### src/rtl/controller_sequencer.sv
// SAP-1 control unit: a one-hot T1..T6 ring plus HALT, decoding the IR opcode
// into the load/send/count strobes for every datapath register.
module controller_sequencer #(
  parameter logic [3:0] HLT_OPCODE = 4'b1111
) (
  input  logic       i_clock,
  input  logic       i_reset_n,
  input  logic       i_enable,
  input  logic       i_debug,
  input  logic [3:0] i_opcode,
  output logic [5:0] o_t_state,
  output logic       o_halted,
  output logic       o_pc_increment,
  output logic       o_pc_send,
  output logic       o_mar_load,
  output logic       o_ram_send,
  output logic       o_ir_load,
  output logic       o_ir_send_address,
  output logic       o_a_load,
  output logic       o_a_send,
  output logic       o_b_load,
  output logic       o_alu_send,
  output logic       o_alu_subtract,
  output logic       o_out_load
);

  localparam logic [3:0] OP_LDA = 4'b0000;
  localparam logic [3:0] OP_ADD = 4'b0001;
  localparam logic [3:0] OP_SUB = 4'b0010;
  localparam logic [3:0] OP_OUT = 4'b1110;

  typedef enum logic [6:0] {
    T1   = 7'b0000001,
    T2   = 7'b0000010,
    T3   = 7'b0000100,
    T4   = 7'b0001000,
    T5   = 7'b0010000,
    T6   = 7'b0100000,
    HALT = 7'b1000000
  } state_t;

  state_t state, state_next;

  // NOTE: state registers use non-blocking assignment so every flop samples
  // pre-edge values; the async reset sits in the sensitivity list.
  always_ff @(posedge i_clock or negedge i_reset_n) begin
    if (!i_reset_n) state <= T1;
    else            state <= state_next;
  end

  always_comb begin
    state_next = state;
    if (i_enable) begin
      case (state)
        T1:      state_next = T2;
        T2:      state_next = T3;
        T3:      state_next = T4;
        T4:      state_next = (i_opcode == HLT_OPCODE) ? HALT : T5;
        T5:      state_next = T6;
        T6:      state_next = T1;
        HALT:    state_next = HALT;
        default: state_next = T1;
      endcase
    end
  end

  // Tracing is done by the simulation environment; i_debug has no hardware effect.
  assign o_halted  = (state == HALT) & (i_debug | 1'b1);
  assign o_t_state = state[5:0];

  // NOTE: every strobe gets a default before the case so no latch is inferred.
  always_comb begin
    o_pc_increment    = 1'b0;
    o_pc_send         = 1'b0;
    o_mar_load        = 1'b0;
    o_ram_send        = 1'b0;
    o_ir_load         = 1'b0;
    o_ir_send_address = 1'b0;
    o_a_load          = 1'b0;
    o_a_send          = 1'b0;
    o_b_load          = 1'b0;
    o_alu_send        = 1'b0;
    o_alu_subtract    = 1'b0;
    o_out_load        = 1'b0;
    // Strobes are suppressed while reset is held even though the state reads T1.
    if (i_reset_n && i_opcode != HLT_OPCODE) begin
      case (state)
        T1: begin o_pc_send = 1'b1; o_mar_load = 1'b1; end
        T2: o_pc_increment = 1'b1;
        T3: begin o_ram_send = 1'b1; o_ir_load = 1'b1; end
        T4: begin
          if (i_opcode == OP_LDA || i_opcode == OP_ADD || i_opcode == OP_SUB) begin
            o_ir_send_address = 1'b1;
            o_mar_load        = 1'b1;
          end else if (i_opcode == OP_OUT) begin
            o_a_send   = 1'b1;
            o_out_load = 1'b1;
          end
        end
        T5: begin
          if (i_opcode == OP_LDA) begin
            o_ram_send = 1'b1;
            o_a_load   = 1'b1;
          end else if (i_opcode == OP_ADD || i_opcode == OP_SUB) begin
            o_ram_send = 1'b1;
            o_b_load   = 1'b1;
          end
        end
        T6: begin
          if (i_opcode == OP_ADD || i_opcode == OP_SUB) begin
            o_alu_send     = 1'b1;
            o_a_load       = 1'b1;
            o_alu_subtract = (i_opcode == OP_SUB);
          end
        end
        default: ;
      endcase
    end else if (i_reset_n) begin
      // A HLT opcode only matters from T4; fetch strobes are opcode independent.
      case (state)
        T1: begin o_pc_send = 1'b1; o_mar_load = 1'b1; end
        T2: o_pc_increment = 1'b1;
        T3: begin o_ram_send = 1'b1; o_ir_load = 1'b1; end
        default: ;
      endcase
    end
  end

endmodule

### config.mk
export PLATFORM = asap7
export DESIGN_NAME = controller_sequencer
export DESIGN_NICKNAME = d
export VERILOG_FILES = /design/src/rtl/controller_sequencer.sv
export SDC_FILE = /design/constraint.sdc
export NUM_CORES = 1
export LEC_CHECK = 0
export ABC_AREA = 1
export BUFFER_PORTS_ARGS = -buffer_cell BUFx2_ASAP7_75t_R
export CAP_MARGIN = 20
export CORE_MARGIN = 1
export CORE_UTILIZATION = 46
export CORNER = TC
export CTS_CLUSTER_SIZE = 8
export DETAILED_ROUTE_END_ITERATION = 6
export PLACE_DENSITY = 0.88
export SYNTH_ARGS = -nofsm -noshare
export SYNTH_HDL_FRONTEND = slang
export SYNTH_SLANG_ARGS = --single-unit
### constraint.sdc
# times in ps, capacitances in fF
create_clock -name i_clock -period 210 [get_ports i_clock]
set_input_delay 21 -clock i_clock [delete_from_list [all_inputs] [get_ports i_clock]]
set_output_delay 21 -clock i_clock [all_outputs]
set_load 2 [all_outputs]
==> key figures <==
Die
  • Initial Util: about half
  • Row cnt: 17
  • Core area: approximately 22 µm²
  • IO Pins: 27
  • Die width: around 6.8 µm
  • Die ar.: 46.2 µm²
  • Die Y-Extent: ~6.8 µm

Timing
  • Hold Slack: approximately 9.6 ps
  • Final worst setup slack: -59.0 ps
  • RSZ-0062 raised after global routing: yes
  • Setup-failing EPs final: 18
  • Fin. Hold Viols: 0
  • Fin crit period: approximately 270 ps
  • Worst-margin pin slew: 58.2 ps
  • Final Max Tran Viols: 0
  • Slew HR: 81.8%
  • Fmax: 3720 MHz
  • Final Cycle Share: 128%
  • Layout Skew: about 3.2 ps

Synth
  • Synth unique cells: 22
  • Synth Flop Type: DFFASRHQNx1
  • Count leader, synth: NOR2x1
  • Syn Inst Count: 95
  • Async set-reset flop share out of synthesis: 100%
  • Top post-synthesis cells by area: DFFASRHQNx1 25%, NOR2x1 11%, NAND2x1 9.9%
  • Yosys top cell by area: DFFASRHQNx1
  • Largest family of logic cells by synthesized area: simple AND/OR/NAND/NOR gates
  • Syn avg cell area: around 0.11 µm²
  • Sequential area share after synthesis: approximately 25%
  • Post-Syn Area: 10.6 µm²
  • Top cells by count, synth: 13 x NOR2x1, 12 x NAND2x1, 11 x INVx1
  • Yosys warning count: 1
  • Synthesized flop and latch total: 7
  • Synth top area share: between 20% and 30%
  • Compound-Gate Fraction of Synth Area: 10.9%
  • Simple-gate portion of the synthesized area: between 40% and 50%
  • Post-synthesis adder-cell area fraction: 0%
  • XOR/XNOR share of the synthesized area: 0%

Global route
  • Number of global-route vias before repair: just over 1000
  • First-pass GRT wire length: 428 µm
  • Gr usage total: ~8.1%
  • Gr ovfl total: 0
  • Largest net degree at the start of global routing: 10

Routing
  • Via count: 981
  • Antenna-violating nets left: 0
  • DR vias/cell: around 5.1
  • Router iterations before antenna repair: 4
  • Final wirelength: around 260 µm
  • WL/cell: between 1 and 1.5 µm
  • DR iter-0 viols: 4
  • DRC Markers: 0

Critical path
  • Crit-path most repeated cell: BUFx3
  • CP Max Fanout: 3
  • Critical path cell sequence: BUFx3 > NOR2x1 > NAND2x2 > OR3x1 > NAND2x1 > BUFx3
  • CP startpoint kind: register
  • Worst EP arrival: roughly 250 ps
  • Setup Crit Path Kind: register to output pin
  • Critical path required time: 189 ps
  • Max incr delay on CP: between 80 and 90 ps
  • CP max stage cell: DFFASRHQNx1
  • Crit end category: output pin

Final layout
  • Final #Nets: about 170
  • # diodes: 0
  • Synthesis-to-finish area growth: 68.7%
  • Layout cell share with drive strength beyond 1: approximately 62%
  • Register name with the most flops: state
  • Top flop regs: state: 7 flops
  • Number of filler cells placed in the layout: between 100 and 150
  • Max reg flops: 7
  • Final Util: approximately 82%
  • Non-filler cells, final: 191

Run status
  • Outcome: finished, violations left
  • Violated checks: negative setup slack

Power
  • VDD IR max: approximately 7.4 mV
  • PwrDens: between 15000 and 20000 nW/µm²
  • P_leak: 20.5 nW

Clocking
  • Inserted Clock Buffers: 3
  • Htree depth: 1
  • Root Driver: BUFx2
  • Clock latency on the worst-skew pair: between 30 and 40 ps
  • Clk buf depth: 2
  • CTS tree: built
  • CTS sink count: 7
  • Worst-path clk slew: 17 ps

Placed design
  • Placed Cells incl. Taps: between 150 and 200
  • PortBufs: 25
  • Final HPWL DP: 189 µm
  • Routability congestion estimate: between 0.4 and 0.5

Worst hold path
  • Worst Hold Class: input pin to asynchronous set/reset pin

Job
  • Max cap viols: 0
per-layer routing:
layer	routed length [µm]	GRT usage [%]	vias to the layer above
M1	-	-	397
M2	75	13.1	508
M3	152	19.0	57
M4	22	3.53	19
M5	10	3.22	0
M6	0	0	0
M7	0	0	-
through the flow:
| stage | setup TNS, ps | power [mW] | setup slack (ps) | instance area [µm²] |
|---|---|---|---|---|
| after floorplan | -29.8 | 0.173 | -13.8 | 10.9 |
| after global placement | -99.4 | 0.232 | -15.5 | 15.0 |
| after detailed placement | -129 | 0.235 | -17.5 | 15.0 |
| after CTS | -668 | 0.292 | -59.2 | 17.4 |
| after global routing | -868 | 0.322 | -68.0 | 17.9 |
| final | -725 | 0.310 | -59.0 | 17.9 |
final timing paths:
path	depth (start not counted)	to	slack (ps)	start
worst max register to register	8	state[6]$_DFFE_PN0P_	-18	state[3]$_DFFE_PN0P_
max in group asynchronous	3	state[0]$_DFFE_PN1P_	171	i_reset_n
worst min register to register	4	state[6]$_DFFE_PN0P_	98	state[6]$_DFFE_PN0P_
min in group i_clock	3	state[4]$_DFFE_PN0P_	14	i_enable
worst min-delay path	3	state[4]$_DFFE_PN0P_	10	i_reset_n
worst max-delay path	6	o_a_load	-59	state[4]$_DFFE_PN0P_
layout by cell type (no fill, tap or decap), types with 2 or more instances in the layout:
cell and n:
AND2x2 3, AND3x1 6, AO21x1 5, AOI21x1 2, BUFx2 15, BUFx3 38
BUFx6f 11, DFFASRHQNx1 7, INVx1 7, INVx2 6, INVx4 2, NAND2x1 10
NAND2x2 9, NOR2x1 11, NOR2x2 6, OAI21x1 2, OR2x2 2, OR3x1 2
TIEHIx1 7
layout make-up:
cell class	instances	area, µm²	area share, %
Tap cell	34	0.991	5.55
Clock buffer	4	0.292	1.63
Inverter	16	0.933	5.22
Sequential cell	7	2.65	14.9
Timing Repair Buffer	60	5.73	32.1
Multi-Input combinational cell	63	6.95	38.9
Tie cell	7	0.306	1.71
where the power goes:
| group | internal, mW | switching, mW |
|---|---|---|
| Clock | 0.0192 | 0.0163 |
| Combinational | 0.110 | 0.114 |
| Sequential | 0.0418 | 0.00824 |
repair_timing:
item	4_1_cts	5_1_grt
hold endpoints to repair	8	0
setup endpoints to repair	17	23
hold buffers	2	0
resized for setup	33	6
pin swaps	8	7
setup buffers	9	9
critical path, delay by kind of cell, from the launching register on:
| kind | cells | cell delay (ps) |
|---|---|---|
| simple gates | 4 | 75 |
| buf+inv | 2 | 52 |
| flops | 1 | 80 |
kinds of logic after synthesis:
group / Yosys count
AO/OA/AOI/OAI: 11
buffers and inverters: 24
flip-flops: 7
other: 1
AND/OR/NAND/NOR: 52
Power figures use the tool's default switching activity.
